Note: the PDK is modified. The flow below ran on ASAP7 with modified .lib files, in which the cells' delays, pin capacitances and power were randomly rescaled. The results are therefore not those of the original ASAP7. The other PDK files (.lef, .gds, wire RC) are unchanged.

[src/rtl/pc_sequencer.sv]
// Fetch-address sequencer: sequential, branch, jump, call/return via a
// return-address stack, trap entry/return, with target-alignment trapping.
module pc_sequencer #(
    parameter int                    WORD_SIZE    = 32,
    parameter logic [WORD_SIZE-1:0]  RESET_VECTOR = '0,
    parameter logic [WORD_SIZE-1:0]  TRAP_VECTOR  = 'h100,
    parameter int                    INST_BYTES   = 4,
    parameter int                    RAS_DEPTH    = 4
) (
    input  logic                         clk,
    input  logic                         rst,
    input  logic                         en,
    input  logic [2:0]                   op,
    input  logic [WORD_SIZE-1:0]         X,
    input  logic                         clr_err,
    output logic [WORD_SIZE-1:0]         addr,
    output logic [WORD_SIZE-1:0]         next_addr,
    output logic [WORD_SIZE-1:0]         epc,
    output logic [$clog2(RAS_DEPTH):0]   ras_count,
    output logic                         misaligned,
    output logic                         ras_overflow,
    output logic                         ras_underflow
);

    localparam int PW = $clog2(RAS_DEPTH);
    localparam int CW = PW + 1;

    localparam logic [WORD_SIZE-1:0] INC        = WORD_SIZE'(INST_BYTES);
    localparam logic [WORD_SIZE-1:0] ALIGN_MASK = WORD_SIZE'(INST_BYTES - 1);
    localparam logic [CW-1:0]        FULL_CNT   = CW'(RAS_DEPTH);

    typedef enum logic [2:0] {
        OP_SEQ    = 3'd0,
        OP_BRANCH = 3'd1,
        OP_JUMP   = 3'd2,
        OP_CALL   = 3'd3,
        OP_RET    = 3'd4,
        OP_TRAP   = 3'd5,
        OP_TRET   = 3'd6,
        OP_RSVD   = 3'd7
    } op_e;

    logic [WORD_SIZE-1:0] r_addr;
    logic [WORD_SIZE-1:0] r_epc;
    logic [WORD_SIZE-1:0] r_ras [RAS_DEPTH];
    logic [PW-1:0]        r_top;
    logic [CW-1:0]        r_count;
    logic                 r_mis;
    logic                 r_ovf;
    logic                 r_unf;

    op_e                  w_op;
    logic [WORD_SIZE-1:0] w_seq;
    logic [WORD_SIZE-1:0] w_raw;
    logic [WORD_SIZE-1:0] w_next;
    logic                 w_chk;
    logic                 w_mis;
    logic                 w_call;
    logic                 w_ret;
    logic                 w_push;
    logic                 w_pop;
    logic                 w_under;
    logic                 w_save_epc;
    logic                 w_empty;
    logic                 w_full;
    logic [PW-1:0]        w_top_inc;
    logic [PW-1:0]        w_top_dec;

    assign w_op      = op_e'(op);
    assign w_empty   = (r_count == '0);
    assign w_full    = (r_count == FULL_CNT);
    assign w_top_inc = r_top + PW'(1);
    assign w_top_dec = r_top - PW'(1);

    // Raw target selection per op, then alignment screening into next_addr.
    always_comb begin
        w_seq  = r_addr + INC;
        w_raw  = w_seq;
        w_chk  = 1'b0;
        w_call = 1'b0;
        w_ret  = 1'b0;
        case (w_op)
            OP_BRANCH: begin
                w_raw = r_addr + X;
                w_chk = 1'b1;
            end
            OP_JUMP: begin
                w_raw = X;
                w_chk = 1'b1;
            end
            OP_CALL: begin
                w_raw  = X;
                w_chk  = 1'b1;
                w_call = 1'b1;
            end
            OP_RET: begin
                w_raw = w_empty ? w_seq : r_ras[r_top];
                w_chk = 1'b1;
                w_ret = 1'b1;
            end
            OP_TRAP: begin
                w_raw = TRAP_VECTOR;
            end
            OP_TRET: begin
                w_raw = r_epc;
                w_chk = 1'b1;
            end
            default: begin
                w_raw = w_seq;
            end
        endcase
        w_mis  = w_chk && ((w_raw & ALIGN_MASK) != '0);
        w_next = w_mis ? TRAP_VECTOR : w_raw;
    end

    // Side-effect strobes; a misaligned call is squashed, a return still pops.
    always_comb begin
        w_push     = w_call && !w_mis;
        w_pop      = w_ret && !w_empty;
        w_under    = w_ret && w_empty;
        w_save_epc = (w_op == OP_TRAP) || w_mis;
    end

    // Fetch address register.
    always_ff @(posedge clk or negedge rst) begin
        if (!rst) begin
            r_addr <= RESET_VECTOR;
        end else if (en) begin
            r_addr <= w_next;
        end
    end

    // Exception PC captured on trap entry or alignment trap.
    always_ff @(posedge clk or negedge rst) begin
        if (!rst) begin
            r_epc <= '0;
        end else if (en && w_save_epc) begin
            r_epc <= r_addr;
        end
    end

    // Stack storage has no reset; only entries below the count are read.
    always_ff @(posedge clk) begin
        if (en && w_push) begin
            r_ras[w_top_inc] <= w_seq;
        end
    end

    // Top pointer and occupancy; a push when full overwrites the oldest slot.
    always_ff @(posedge clk or negedge rst) begin
        if (!rst) begin
            r_top   <= '0;
            r_count <= '0;
        end else if (en) begin
            if (w_push) begin
                r_top <= w_top_inc;
                if (!w_full) begin
                    r_count <= r_count + CW'(1);
                end
            end else if (w_pop) begin
                r_top   <= w_top_dec;
                r_count <= r_count - CW'(1);
            end
        end
    end

    // Misalignment pulse follows each enabled edge and holds through stalls.
    always_ff @(posedge clk or negedge rst) begin
        if (!rst) begin
            r_mis <= 1'b0;
        end else if (en) begin
            r_mis <= w_mis;
        end
    end

    // Sticky stack errors; a new set beats a simultaneous clear.
    always_ff @(posedge clk or negedge rst) begin
        if (!rst) begin
            r_ovf <= 1'b0;
            r_unf <= 1'b0;
        end else begin
            if (en && w_push && w_full) begin
                r_ovf <= 1'b1;
            end else if (clr_err) begin
                r_ovf <= 1'b0;
            end
            if (en && w_under) begin
                r_unf <= 1'b1;
            end else if (clr_err) begin
                r_unf <= 1'b0;
            end
        end
    end

    assign addr          = r_addr;
    assign next_addr     = w_next;
    assign epc           = r_epc;
    assign ras_count     = r_count;
    assign misaligned    = r_mis;
    assign ras_overflow  = r_ovf;
    assign ras_underflow = r_unf;

endmodule

[config.mk]
export PLATFORM = asap7
export DESIGN_NAME = pc_sequencer
export DESIGN_NICKNAME = d
export VERILOG_FILES = /design/src/rtl/pc_sequencer.sv
export SDC_FILE = /design/constraint.sdc
export NUM_CORES = 1
export LEC_CHECK = 0
export BC_NLDM_LIB_FILES = /design/modified/asap7sc7p5t_AO_RVT_FF_nldm_211120.lib /design/modified/asap7sc7p5t_INVBUF_RVT_FF_nldm_220122.lib /design/modified/asap7sc7p5t_OA_RVT_FF_nldm_211120.lib /design/modified/asap7sc7p5t_SIMPLE_RVT_FF_nldm_211120.lib /design/modified/asap7sc7p5t_SEQ_RVT_FF_nldm_220123.lib
export BUFFER_PORTS_ARGS = -buffer_cell BUFx2_ASAP7_75t_R
export CAP_MARGIN = 0
export CORE_ASPECT_RATIO = 0.7
export CORE_MARGIN = 0.75
export CORE_UTILIZATION = 30
export CORNER = BC
export CTS_CLUSTER_DIAMETER = 50
export CTS_CLUSTER_SIZE = 14
export DETAILED_ROUTE_END_ITERATION = 10
export MAX_ROUTING_LAYER = M5
export PLACE_DENSITY = 0.45
export SETUP_SLACK_MARGIN = 50.0
export SYNTH_ARGS = -nofsm -noshare
export SYNTH_HDL_FRONTEND = slang
export SYNTH_SLANG_ARGS = --single-unit
[constraint.sdc]
# times in ps, capacitances in fF
create_clock -name clk -period 660 [get_ports clk]
set_input_delay 99 -clock clk [delete_from_list [all_inputs] [get_ports clk]]
set_output_delay 99 -clock clk [all_outputs]
set_load 5 [all_outputs]
[asap7_excerpts/config.mk]
# Some lines of asap7/config.mk
# The design's config.mk overrides what is set with ?=.
export DONT_USE_CELLS          = *x1p*_ASAP7* *xp*_ASAP7*
export DONT_USE_CELLS          += SDF* ICG*
export IO_PLACER_H             ?= M4
export IO_PLACER_V             ?= M5
export PLACE_DENSITY ?= 0.60
export MIN_ROUTING_LAYER       ?= M2
export MIN_CLK_ROUTING_LAYER   ?= M4
export MAX_ROUTING_LAYER       ?= M7
[asap7_excerpts/tech.lef]
# Some lines of asap7/lef/asap7_tech_1x_201209.lef
LAYER M1
  TYPE ROUTING ;
  DIRECTION VERTICAL ;
  PITCH 0.036 ;
  WIDTH 0.018 ;
END M1
LAYER M2
  TYPE ROUTING ;
  DIRECTION HORIZONTAL ;
  WIDTH 0.018 ;
  PITCH 0.045 0.036 ;
END M2
LAYER M3
  TYPE ROUTING ;
  DIRECTION VERTICAL ;
  PITCH 0.036 ;
  WIDTH 0.018 ;
END M3
LAYER M4
  TYPE ROUTING ;
  DIRECTION HORIZONTAL ;
  PITCH 0.048 ;
  WIDTH 0.024 ;
END M4
LAYER M5
  TYPE ROUTING ;
  DIRECTION VERTICAL ;
  PITCH 0.048 ;
  WIDTH 0.024 ;
END M5
LAYER M6
  TYPE ROUTING ;
  DIRECTION HORIZONTAL ;
  PITCH 0.064 ;
  WIDTH 0.032 ;
END M6
LAYER M7
  TYPE ROUTING ;
  DIRECTION VERTICAL ;
  PITCH 0.064 ;
  WIDTH 0.032 ;
  TYPE ROUTING ;
  DIRECTION VERTICAL ;
END M7
# Some lines of asap7/lef/asap7sc7p5t_28_R_1x_220121a.lef
SITE asap7sc7p5t
  CLASS CORE ;
  SIZE 0.054 BY 0.270 ;
END asap7sc7p5t
[asap7_excerpts/setRC.tcl]
# Some lines of asap7/setRC.tcl
# Resistance in kohm and capacitance in fF, per um of wire. Final timing uses extracted values instead.
set_layer_rc -layer M2 -resistance 4.62311E-02 -capacitance 1.84542E-01
set_layer_rc -layer M3 -resistance 3.63251E-02 -capacitance 1.53955E-01
set_layer_rc -layer M4 -resistance 2.03083E-02 -capacitance 1.89434E-01
set_layer_rc -layer M5 -resistance 1.93005E-02 -capacitance 1.71593E-01
set_layer_rc -layer M6 -resistance 1.18619E-02 -capacitance 1.76146E-01
set_layer_rc -layer M7 -resistance 1.25311E-02 -capacitance 1.47030E-01
set_wire_rc -signal -resistance 3.23151E-02 -capacitance 1.73323E-01
set_wire_rc -clock -resistance 5.13971E-02 -capacitance 1.44549E-01
[asap7_excerpts/modified/cells.lib]
/* Modified .lib (not the original ASAP7 values) */
/* Excerpt of the modified library that the flow read. It holds, for a selection of cell families,
   the type with the most total area after synthesis. It also covers part of the worst setup path
   after layout. Delay tables are given for some arcs of that path, cut to the rows and columns near
   its slews and loads. Of an arc's conditions, only those that set its delay on the path are kept.
   The other tables are samples, cut to their first index points. All files have the units and
   conditions of the first. Other cells, attributes and tables are omitted. */
/* /design/modified/asap7sc7p5t_AO_RVT_FF_nldm_211120.lib (modified) */
library (asap7sc7p5t_AO_RVT_FF_nldm_211120) {
  delay_model : table_lookup;
  capacitive_load_unit (1,ff);
  leakage_power_unit : "1pW";
  time_unit : "1ps";
  voltage_unit : "1V";
  input_threshold_pct_fall : 50;
  input_threshold_pct_rise : 50;
  nom_voltage : 0.77;
  output_threshold_pct_fall : 50;
  output_threshold_pct_rise : 50;
  slew_lower_threshold_pct_fall : 10;
  slew_lower_threshold_pct_rise : 10;
  slew_upper_threshold_pct_fall : 90;
  slew_upper_threshold_pct_rise : 90;
  lu_table_template (delay_template_7x7_x1) {
    variable_1 : input_net_transition;
    variable_2 : total_output_net_capacitance;
  }
  power_lut_template (power_template_7x7_x1) {
    variable_1 : input_transition_time;
    variable_2 : total_output_net_capacitance;
  }
  cell (AO21x1_ASAP7_75t_R) {
    area : 0.08748;
    leakage_power () {
      value : 47.5688;
    }
    pin (Y) {
      direction : output;
      function : "(A1 * A2) + (B)";
      internal_power () {
        related_pin : "B";
        when : "(!A1 * !A2)";
        rise_power (power_template_7x7_x1) {
          index_1 ("5, 10");
          index_2 ("0.72, 1.44, 2.88");
          values ( \
            "0.198055, 0.207373, 0.215453", \
            "0.188545, 0.196212, 0.204576" \
          );
        }
      }
    }
    pin (A1) {
      direction : input;
      capacitance : 0.700609;
    }
    pin (A2) {
      direction : input;
      capacitance : 0.716615;
    }
    pin (B) {
      direction : input;
      capacitance : 0.716943;
    }
  }
  cell (AOI22x1_ASAP7_75t_R) {
    area : 0.1458;
    pin (Y) {
      direction : output;
      function : "(!A1 * !B1) + (!A1 * !B2) + (!A2 * !B1) + (!A2 * !B2)";
      timing () {
        related_pin : "B1";
        timing_sense : negative_unate;
        timing_type : combinational;
        when : "(!A1 * A2 * B2)";
        cell_rise (delay_template_7x7_x1) {
          index_1 ("10, 20, 40");
          index_2 ("1.44, 2.88");
          values ( \
            "15.1791, 19.7109", \
            "17.9883, 22.6513", \
            "22.2042, 27.6578" \
          );
        }
      }
    }
    pin (A1) {
      direction : input;
      capacitance : 1.35477;
    }
    pin (A2) {
      direction : input;
      capacitance : 1.5085;
    }
    pin (B1) {
      direction : input;
      capacitance : 1.2466;
    }
    pin (B2) {
      direction : input;
      capacitance : 1.41087;
    }
  }
}
/* /design/modified/asap7sc7p5t_INVBUF_RVT_FF_nldm_220122.lib (modified) */
library (asap7sc7p5t_INVBUF_RVT_FF_nldm_211120) {
  lu_table_template (delay_template_7x7_x1) {
    variable_1 : input_net_transition;
    variable_2 : total_output_net_capacitance;
  }
  cell (BUFx2_ASAP7_75t_R) {
    area : 0.0729;
    leakage_power () {
      value : 51.3174;
    }
    pin (Y) {
      direction : output;
      function : "A";
    }
    pin (A) {
      direction : input;
      capacitance : 0.565501;
    }
  }
  cell (BUFx6f_ASAP7_75t_R) {
    area : 0.1458;
    pin (Y) {
      direction : output;
      function : "A";
      timing () {
        related_pin : "A";
        timing_sense : positive_unate;
        timing_type : combinational;
        cell_fall (delay_template_7x7_x1) {
          index_1 ("5, 10, 20");
          index_2 ("2.88, 5.76, 11.52");
          values ( \
            "19.2425, 21.9334, 26.4556", \
            "22.0524, 24.7238, 29.2793", \
            "27.127, 29.8398, 34.3118" \
          );
        }
      }
    }
    pin (A) {
      direction : input;
      capacitance : 1.3065;
    }
  }
  cell (INVx1_ASAP7_75t_R) {
    area : 0.04374;
    leakage_power () {
      value : 14.6773;
    }
    pin (Y) {
      direction : output;
      function : "!A";
      timing () {
        related_pin : "A";
        timing_sense : negative_unate;
        timing_type : combinational;
        cell_fall (delay_template_7x7_x1) {
          index_1 ("20, 40, 80");
          index_2 ("0.72, 1.44");
          values ( \
            "11.2365, 15.3419", \
            "14.12, 19.6552", \
            "17.5252, 24.9527" \
          );
        }
      }
    }
    pin (A) {
      direction : input;
      capacitance : 0.608507;
    }
  }
}
/* /design/modified/asap7sc7p5t_OA_RVT_FF_nldm_211120.lib (modified) */
library (asap7sc7p5t_OA_RVT_FF_nldm_211120) {
  lu_table_template (delay_template_7x7_x1) {
    variable_1 : input_net_transition;
    variable_2 : total_output_net_capacitance;
  }
  cell (OA211x2_ASAP7_75t_R) {
    area : 0.11664;
    pin (Y) {
      direction : output;
      function : "(A1 * B * C) + (A2 * B * C)";
      timing () {
        related_pin : "A1";
        timing_sense : positive_unate;
        timing_type : combinational;
        cell_rise (delay_template_7x7_x1) {
          index_1 ("20, 40, 80");
          index_2 ("1.44, 2.88, 5.76");
          values ( \
            "47.2593, 53.0009, 62.5866", \
            "56.2828, 62.1042, 71.804", \
            "68.2684, 74.1043, 83.7663" \
          );
        }
      }
    }
    pin (A1) {
      direction : input;
      capacitance : 0.476226;
    }
    pin (A2) {
      direction : input;
      capacitance : 0.501969;
    }
    pin (B) {
      direction : input;
      capacitance : 0.384575;
    }
    pin (C) {
      direction : input;
      capacitance : 0.39359;
    }
  }
  cell (OA21x2_ASAP7_75t_R) {
    area : 0.10206;
    leakage_power () {
      value : 87.6108;
    }
    pin (Y) {
      direction : output;
      function : "(A1 * B) + (A2 * B)";
    }
    pin (A1) {
      direction : input;
      capacitance : 0.544154;
    }
    pin (A2) {
      direction : input;
      capacitance : 0.570671;
    }
    pin (B) {
      direction : input;
      capacitance : 0.559962;
    }
  }
}
/* /design/modified/asap7sc7p5t_SIMPLE_RVT_FF_nldm_211120.lib (modified) */
library (asap7sc7p5t_SIMPLE_RVT_FF_nldm_250407) {
  lu_table_template (delay_template_7x7) {
    variable_1 : input_net_transition;
    variable_2 : total_output_net_capacitance;
  }
  power_lut_template (power_template_7x7) {
    variable_1 : input_transition_time;
    variable_2 : total_output_net_capacitance;
  }
  cell (AND2x2_ASAP7_75t_R) {
    area : 0.08748;
    cell_leakage_power : 41.1253;
    leakage_power () {
      value : 41.1253;
    }
    pin (Y) {
      direction : output;
      function : "(A * B)";
      internal_power () {
        related_pin : "B";
        rise_power (power_template_7x7) {
          index_1 ("5, 10, 20");
          index_2 ("1.44, 2.88, 5.76");
          values ( \
            "0.854662, 0.883202, 0.910672", \
            "0.841738, 0.866685, 0.896935", \
            "0.825474, 0.840905, 0.873307" \
          );
        }
      }
    }
    pin (A) {
      direction : input;
      capacitance : 0.656011;
    }
    pin (B) {
      direction : input;
      capacitance : 0.669333;
    }
  }
  cell (AND2x4_ASAP7_75t_R) {
    area : 0.1458;
    pin (Y) {
      direction : output;
      function : "(A * B)";
      timing () {
        related_pin : "B";
        timing_sense : positive_unate;
        timing_type : combinational;
        cell_fall (delay_template_7x7) {
          index_1 ("10, 20");
          index_2 ("2.88, 5.76");
          values ( \
            "16.4144, 18.8312", \
            "19.822, 22.2384" \
          );
        }
      }
    }
    pin (A) {
      direction : input;
      capacitance : 1.30882;
    }
    pin (B) {
      direction : input;
      capacitance : 1.26127;
    }
  }
  cell (FAx1_ASAP7_75t_R) {
    area : 0.20412;
    pin (CON) {
      direction : output;
      function : "(!A * !B) + (!A * !CI) + (!B * !CI)";
      timing () {
        related_pin : "A";
        timing_sense : negative_unate;
        timing_type : combinational;
        when : "(B * !CI)";
        cell_rise (delay_template_7x7) {
          index_1 ("5, 10");
          index_2 ("0.72, 1.44, 2.88");
          values ( \
            "21.4905, 27.2738, 38.7131", \
            "23.5626, 29.3653, 40.8386" \
          );
        }
      }
    }
    pin (SN) {
      direction : output;
      function : "(A * B * !CI) + (A * !B * CI) + (!A * B * CI) + (!A * !B * !CI)";
    }
    pin (A) {
      direction : input;
      capacitance : 2.16588;
    }
    pin (B) {
      direction : input;
      capacitance : 2.3765;
    }
    pin (CI) {
      direction : input;
      capacitance : 1.75037;
    }
  }
  cell (MAJx2_ASAP7_75t_R) {
    area : 0.13122;
    cell_leakage_power : 59.5724;
    leakage_power () {
      value : 59.5724;
    }
    pin (Y) {
      direction : output;
      function : "(A * B) + (A * C) + (B * C)";
    }
    pin (A) {
      direction : input;
      capacitance : 0.699694;
    }
    pin (B) {
      direction : input;
      capacitance : 1.32574;
    }
    pin (C) {
      direction : input;
      capacitance : 1.14168;
    }
  }
  cell (NAND2x1_ASAP7_75t_R) {
    area : 0.08748;
    cell_leakage_power : 42.3532;
    leakage_power () {
      value : 42.3532;
    }
    pin (Y) {
      direction : output;
      function : "(!A) + (!B)";
      timing () {
        related_pin : "A";
        timing_sense : negative_unate;
        timing_type : combinational;
        cell_rise (delay_template_7x7) {
          index_1 ("5, 10, 20");
          index_2 ("0.72, 1.44, 2.88");
          values ( \
            "14.4242, 18.1484, 25.3877", \
            "17.4728, 21.2193, 28.5078", \
            "22.8674, 27.3251, 34.901" \
          );
        }
      }
    }
    pin (A) {
      direction : input;
      capacitance : 1.1653;
    }
    pin (B) {
      direction : input;
      capacitance : 1.16699;
    }
  }
  cell (NOR2x1_ASAP7_75t_R) {
    area : 0.08748;
    cell_leakage_power : 32.111;
    leakage_power () {
      value : 32.111;
    }
    pin (Y) {
      direction : output;
      function : "(!A * !B)";
      timing () {
        related_pin : "A";
        timing_sense : negative_unate;
        timing_type : combinational;
        cell_rise (delay_template_7x7) {
          index_1 ("5, 10");
          index_2 ("0.72, 1.44");
          values ( \
            "12.9738, 16.5859", \
            "15.3041, 19.0315" \
          );
        }
      }
    }
    pin (A) {
      direction : input;
      capacitance : 1.08944;
    }
    pin (B) {
      direction : input;
      capacitance : 1.10419;
    }
  }
  cell (OR3x1_ASAP7_75t_R) {
    area : 0.08748;
    cell_leakage_power : 48.7805;
    leakage_power () {
      value : 48.7805;
    }
    pin (Y) {
      direction : output;
      function : "(A) + (B) + (C)";
      timing () {
        related_pin : "A";
        timing_sense : positive_unate;
        timing_type : combinational;
        cell_rise (delay_template_7x7) {
          index_1 ("5, 10, 20");
          index_2 ("0.72, 1.44");
          values ( \
            "12.7815, 15.4446", \
            "14.582, 17.2485", \
            "17.0414, 19.7463" \
          );
        }
      }
    }
    pin (A) {
      direction : input;
      capacitance : 0.581789;
    }
    pin (B) {
      direction : input;
      capacitance : 0.545736;
    }
    pin (C) {
      direction : input;
      capacitance : 0.575179;
    }
  }
  cell (TIEHIx1_ASAP7_75t_R) {
    area : 0.04374;
    cell_leakage_power : 0.579447;
    leakage_power () {
      value : 0.579447;
    }
    pin (H) {
      direction : output;
      function : "1";
    }
  }
  cell (XNOR2x2_ASAP7_75t_R) {
    area : 0.16038;
    cell_leakage_power : 66.377;
    leakage_power () {
      value : 66.377;
    }
    pin (Y) {
      direction : output;
      function : "(A * B) + (!A * !B)";
      timing () {
        related_pin : "B";
        timing_sense : negative_unate;
        timing_type : combinational;
        when : "!A";
        cell_fall (delay_template_7x7) {
          index_1 ("10, 20");
          index_2 ("1.44, 2.88");
          values ( \
            "46.3682, 51.0295", \
            "49.8067, 54.4703" \
          );
        }
      }
    }
    pin (A) {
      direction : input;
      capacitance : 1.16882;
    }
    pin (B) {
      direction : input;
      capacitance : 1.09549;
    }
  }
}
/* /design/modified/asap7sc7p5t_SEQ_RVT_FF_nldm_220123.lib (modified) */
library (asap7sc7p5t_SEQ_RVT_FF_nldm_220123) {
  lu_table_template (delay_template_7x7) {
    variable_1 : input_net_transition;
    variable_2 : total_output_net_capacitance;
  }
  power_lut_template (passive_power_template_7x1) {
    variable_1 : input_transition_time;
  }
  cell (DFFASRHQNx1_ASAP7_75t_R) {
    area : 0.37908;
    pin (QN) {
      direction : output;
      function : "IQN";
      timing () {
        related_pin : "CLK";
        timing_sense : non_unate;
        timing_type : rising_edge;
        cell_rise (delay_template_7x7) {
          index_1 ("20, 40, 80");
          index_2 ("0.72, 1.44, 2.88");
          values ( \
            "53.9285, 58.5691, 66.2088", \
            "59.0906, 63.713, 71.3549", \
            "65.8144, 70.4597, 78.0968" \
          );
        }
      }
    }
    pin (CLK) {
      direction : input;
      capacitance : 0.39749;
    }
    pin (D) {
      direction : input;
      capacitance : 0.492509;
    }
    pin (RESETN) {
      direction : input;
      capacitance : 0.634298;
    }
    pin (SETN) {
      direction : input;
      capacitance : 0.919923;
    }
    ff (IQN,IQNN) {
      clear : "!SETN";
      clocked_on : "CLK";
      next_state : "!D";
      preset : "!RESETN";
    }
  }
  cell (DFFHQNx1_ASAP7_75t_R) {
    area : 0.2916;
    leakage_power () {
      value : 100.968;
    }
    pin (QN) {
      direction : output;
      function : "IQN";
    }
    pin (CLK) {
      direction : input;
      capacitance : 0.412388;
      internal_power () {
        when : "(!D * !QN)";
        fall_power (passive_power_template_7x1) {
          index_1 ("5, 10");
          values ( \
            "0.817531, 0.810932" \
          );
        }
      }
    }
    pin (D) {
      direction : input;
      capacitance : 0.490866;
    }
    ff (IQN,IQNN) {
      clocked_on : "CLK";
      next_state : "!D";
    }
  }
}
Results with the modified .lib:
== The excerpt's cells in the synthesized netlist ==
Instances and area
  DFFHQNx1: number 128, area 37.325 um^2
  DFFASRHQNx1: number 72, area 27.294 um^2
  AO21x1: number 248, area 21.695 um^2
  AND2x2: number 148, area 12.947 um^2
  XNOR2x2: number 65, area 10.425 um^2
  NOR2x1: number 116, area 10.148 um^2
  NAND2x1: number 98, area 8.573 um^2
  OA21x2: number 79, area 8.063 um^2
  BUFx2: number 102, area 7.436 um^2
  OA211x2: number 60, area 6.998 um^2
  INVx1: number 138, area 6.036 um^2
  OR3x1: number 34, area 2.974 um^2
  MAJx2: number 6, area 0.787 um^2
  AOI22x1: number 3, area 0.437 um^2
  BUFx6f: number 3, area 0.437 um^2
  FAx1: number 1, area 0.204 um^2
  TIEHIx1: number 1, area 0.044 um^2
  other types (30): number 279, area 34.569 um^2
  total: number 1581, area 196.393 um^2

== Cell delays on the worst setup path of the routed design ==
Extracted parasitics: loads include the wires, and delays are computed at the effective capacitance, not at the whole load.
Start of the path
  path type: register to output
  launch clock arrival: 105.5 ps
Arcs
  DFFASRHQNx1: timing arc CLK -> QN, edge in and out rise -> rise, wire delay to the input 0.0 ps, input transition 20.6 ps, load capacitance 1.93 fF, cell delay 61.3 ps, output arrival 166.7 ps
  INVx2: timing arc A -> Y, edge in and out rise -> fall, wire delay to the input 0.1 ps, input transition 28.4 ps, load capacitance 2.58 fF, cell delay 15.4 ps, output arrival 182.3 ps
  AND2x4: timing arc B -> Y, edge in and out fall -> fall, wire delay to the input 0.4 ps, input transition 19.7 ps, load capacitance 2.26 fF, cell delay 19.1 ps, output arrival 201.9 ps
  FAx1: timing arc A -> CON, edge in and out fall -> rise, wire delay to the input 0.1 ps, input transition 7.1 ps, load capacitance 2.50 fF, cell delay 36.5 ps, output arrival 238.5 ps
  INVx1: timing arc A -> Y, edge in and out rise -> fall, wire delay to the input 0.6 ps, input transition 70.4 ps, load capacitance 1.32 fF, cell delay 22.5 ps, output arrival 261.5 ps
  MAJx2: timing arc C -> Y, edge in and out fall -> fall, wire delay to the input 0.1 ps, input transition 30.1 ps, load capacitance 1.22 fF, cell delay 38.0 ps, output arrival 299.7 ps
  MAJx2: timing arc C -> Y, edge in and out fall -> fall, wire delay to the input 0.1 ps, input transition 13.3 ps, load capacitance 2.25 fF, cell delay 35.2 ps, output arrival 334.9 ps
  AOI22x1: timing arc B1 -> Y, edge in and out fall -> rise, wire delay to the input 0.2 ps, input transition 17.5 ps, load capacitance 1.56 fF, cell delay 17.6 ps, output arrival 352.8 ps
  OA211x2: timing arc A1 -> Y, edge in and out rise -> rise, wire delay to the input 0.1 ps, input transition 22.0 ps, load capacitance 3.61 fF, cell delay 56.2 ps, output arrival 409.1 ps
  OA211x2: timing arc A1 -> Y, edge in and out rise -> rise, wire delay to the input 0.6 ps, input transition 34.5 ps, load capacitance 1.18 fF, cell delay 52.7 ps, output arrival 462.4 ps
  XNOR2x2: timing arc B -> Y, edge in and out rise -> fall, wire delay to the input 0.1 ps, input transition 19.4 ps, load capacitance 0.79 fF, cell delay 47.5 ps, output arrival 510.0 ps
  AO221x2: timing arc A2 -> Y, edge in and out fall -> fall, wire delay to the input 0.1 ps, input transition 12.7 ps, load capacitance 4.62 fF, cell delay 39.6 ps, output arrival 549.6 ps
  AND2x2: timing arc B -> Y, edge in and out fall -> fall, wire delay to the input 1.9 ps, input transition 27.2 ps, load capacitance 1.47 fF, cell delay 22.4 ps, output arrival 573.9 ps
  BUFx6f: timing arc A -> Y, edge in and out fall -> fall, wire delay to the input 0.1 ps, input transition 8.4 ps, load capacitance 5.14 fF, cell delay 23.1 ps, output arrival 597.2 ps
End of the path
  arrival: 597.6 ps
  required time: 561.0 ps
  path slack: -36.6 ps

Results with the modified .lib:
==> summary.txt <==
Outcome
  – Failing checks: negative setup slack
  – Status: finished with violations

Route
  – # DRC: 0
  – M2 Wirelength: between 3 and 4 mm
  – M3 Wirelength: between 2 and 3 mm
  – Antenna violation net count after detailed routing: 0
  – Max Used Layer: M5
  – Drt total wl: ~6.5 mm
  – Vias: ~16k
  – Wire per inst: roughly 3.1 um
  – Initial drt markers: between 400 and 500
  – First-pass iteration count of the detailed router: 4
  – M4 Wirelength: between 500 and 600 um
  – Vias per Instance: 7.92

Clocking
  – Hold Buf Count CTS: 0
  – Root buf cell: BUFx8
  – Clk Latency, worst-skew pair: approximately 110 ps
  – CTS buffer count: 17
  – Reg clk slew, reported paths: about 21 ps
  – CTS max path bufs: 2
  – Clock sinks: 200
  – H-tree Lvls: 4
  – TritonCTS clock tree: done

Layout
  – Final Util: a little over a third
  – NumNets Final: 1907
  – Layout cell share with drive strength beyond 1: 43.9%
  – Fill count: approximately 3.3k
  – N_diodes: 0
  – Layout area overhead: 19.1%

Synth
  – Average size of a mapped cell: roughly 0.12 um^2
  – Most used DFF post-synth: DFFHQNx1
  – Synth top area cells: DFFHQNx1 19%, DFFASRHQNx1 14%, AO21x1 11%, AND2x2 6.6%, XNOR2x2 5.3%
  – Ys async rst share: about 36%
  – Synth area leader: DFFHQNx1
  – Most frequent cell after synthesis: AO21x1
  – Top cells by count, synth: 248 x AO21x1, 148 x AND2x2, 138 x INVx1
  – Synthesis-stage register bit count: 200
  – Register area share after synthesis: 32.9%
  – Post-Synthesis Cells: 1581
  – Yosys cell types: 47
  – Ys Warns: 1
  – Post-Syn Area: around 200 um^2
  – Area share of the largest cell type after synthesis: about a fifth

Critical path
  – Worst-path fanout max: 3
  – Critical Path RT: ~560 ps
  – FF-to-FF setup slack: 142 ps
  – Slowest-stage cell, CP: DFFASRHQNx1
  – Largest stage delay, worst path: 61 ps
  – CP arrival: between 500 and 600 ps
  – Crit path launch type: register
  – Crit path kind: register to primary output
  – CP Cell Sequence: INVx2 > AND2x4 > FAx1 > INVx1 > MAJx2 > MAJx2 > AOI22x1 > OA211x2 > OA211x2 > XNOR2x2 > AO221x2 > AND2x2 > BUFx6f
  – Worst Setup End Kind: primary output

STA
  – Total Neg Setup Slack: -113 ps
  – RSZ-0062 raised after global routing: yes
  – Worst setup margin: -36.6 ps
  – Clk_skew: between 8 and 9 ps
  – Final clock period utilization by the worst path: 106%
  – Max-slew headroom: a little under a third
  – Worst Tran Pin Value: roughly 220 ps
  – Final Hold Fails: 0
  – Setup Viol. Count Final: 8
  – Min Tclk post-route: approximately 700 ps
  – Final hold slack: around 7.4 ps
  – F_max: 1440 MHz
  – Final Max Tran Viols: 0

Power
  – Clock power share: about 15%
  – Combinational share of power: a little over half
  – Power Density: ~13000 nW/um^2
  – Power, Total: 0.00314 W
  – Pint: between 0.002 and 0.0025 W
  – Leak: about 90 nW
  – VDD IR-drop max: 3.12 mV
  – Switching share of power: 34.0%
  – Register share of total power: 30.1%
  – Sw Pwr: 0.00107 W

Global routing
  – Vias in the first global route: approximately 14k
  – Pin count of the biggest net entering global routing: 39
  – Tot GR Track Use: approximately 14%
  – Gr ovfl total: 0
  – Global-route wire length before repair: roughly 9 mm

Floorplan
  – Die area: ~730 um^2
  – Initial core utilization: 30.1%
  – Die Y: between 20 and 25 um
  – Number of core rows: slightly below 80
  – # IOs: 141
  – Die X: between 30 and 40 um
  – Core Region: 652 um^2

Min path
  – HP Class: primary input to register

Placed design
  – Detailed placement HPWL: ~4.7 mm
  – Port bufs: 140
  – GPL Wtd Cong: 0.709
  – Setup Slack @ Placement: 12.9 ps

Flow run
  – Max-Cap Viols: 0
[power groups by stage]
stage | logic, W | clock network, W | registers (W)
detailed placement | 0.00154 | 0 | 0.000983
global placement | 0.00155 | 0 | 0.000982
CTS | 0.00170 | 0.000486 | 0.000947
floorplan | 0.00134 | 0 | 0.000943
global route | 0.00177 | 0.000500 | 0.000955
finish | 0.00172 | 0.000477 | 0.000945
[final timing paths]
path                                  from  depth (start not counted)       endpoint
max in group asynchronous              rst                          2       addr[14]
worst max register to register     addr[0]                         11        epc[29]
min in group asynchronous              rst                          1   ras_overflow
worst max-delay path               addr[0]                         13  next_addr[30]
worst min register to register  misaligned                          1     misaligned
worst min-delay path               clr_err                          2   ras_overflow
[what timing repair did]
| action | CTS | global route |
|---|---|---|
| resized for setup | 117 | 11 |
| pin swaps | 99 | 54 |
| setup endpoints to repair | 30 | 30 |
| gates cloned | 2 | 0 |
| setup buffers | 96 | 18 |
[layer usage]
| metal | track usage [%] | vias up |
|---|---|---|
| M2 | 27.9 | 9487 |
| M5 | 1.42 | 0 |
| M3 | 18.5 | 940 |
| M4 | 3.44 | 120 |
| M1 | - | 5915 |
| M7 | - | - |
| M6 | - | 0 |
[logic make-up (layout without fill, tap and decap cells)]
group                    after synthesis  after routing  share of synthesized area [%]
AO/OA/AOI/OAI                        522            522                           28.9
adder cells (fa/ha/maj)                7              7                          0.505
flip-flops                           200            200                           32.9
XOR/XNOR                              78             78                           6.37
other                                  1             72                         0.0223
AND/OR/NAND/NOR                      508            508                           23.3
buffers and inverters                265            493                           7.95
[placed cells by master (no fill, tap or decap), types with 34 or more instances in the layout]
| master | synthesis | final |
|---|---|---|
| AND2x2 | 148 | 143 |
| BUFx2 | 102 | 113 |
| OA21x2 | 79 | 79 |
| AND3x1 | 35 | 34 |
| DFFASRHQNx1 | 72 | 72 |
| TIEHIx1 | 1 | 72 |
| INVx1 | 138 | 131 |
| AO21x1 | 248 | 244 |
| XNOR2x2 | 65 | 65 |
| DFFHQNx1 | 128 | 128 |
| NOR2x1 | 116 | 115 |
| BUFx6f | 3 | 53 |
| OA211x2 | 60 | 60 |
| NAND2x1 | 98 | 96 |
| BUFx3 | 8 | 143 |
[worst max-delay path, delay by kind of cell (launching register included)]
family          cells  cell delay, ps
buf+inv             3              61
xor+xnor            1              47
simple gates        2              42
flops               1              61
fa+ha+maj           3             110
compound gates      4             166
[sequential cells by signal (all words and copies together), names as in the netlist]
name and cells:
epc 32, r_top 2, addr 32, misaligned 1
ras_count 3, ras_underflow 1, r_ras 128, ras_overflow 1
[area by class of cell]
cell class / count / area (um^2) / share of cell area (%)
multi-input cells: 1115 / 117 / 50.1
flip-flops and latches: 200 / 64.6 / 27.6
repair buffers: 310 / 29.0 / 12.4
inverters: 151 / 7.04 / 3.01
clock buffers: 22 / 5.86 / 2.51
well taps: 198 / 5.77 / 2.47
tie cells: 72 / 3.15 / 1.35
clock inverters: 10 / 1.43 / 0.611
[through the flow]
step | cell area, um^2 | instances
after detailed placement | 212 | 1930
after global placement | 212 | 1930
final | 234 | 2078
after CTS | 232 | 2060
after floorplan | 199 | 1652
after global routing | 234 | 2078
No activity file was read; power rests on OpenSTA's default activity.
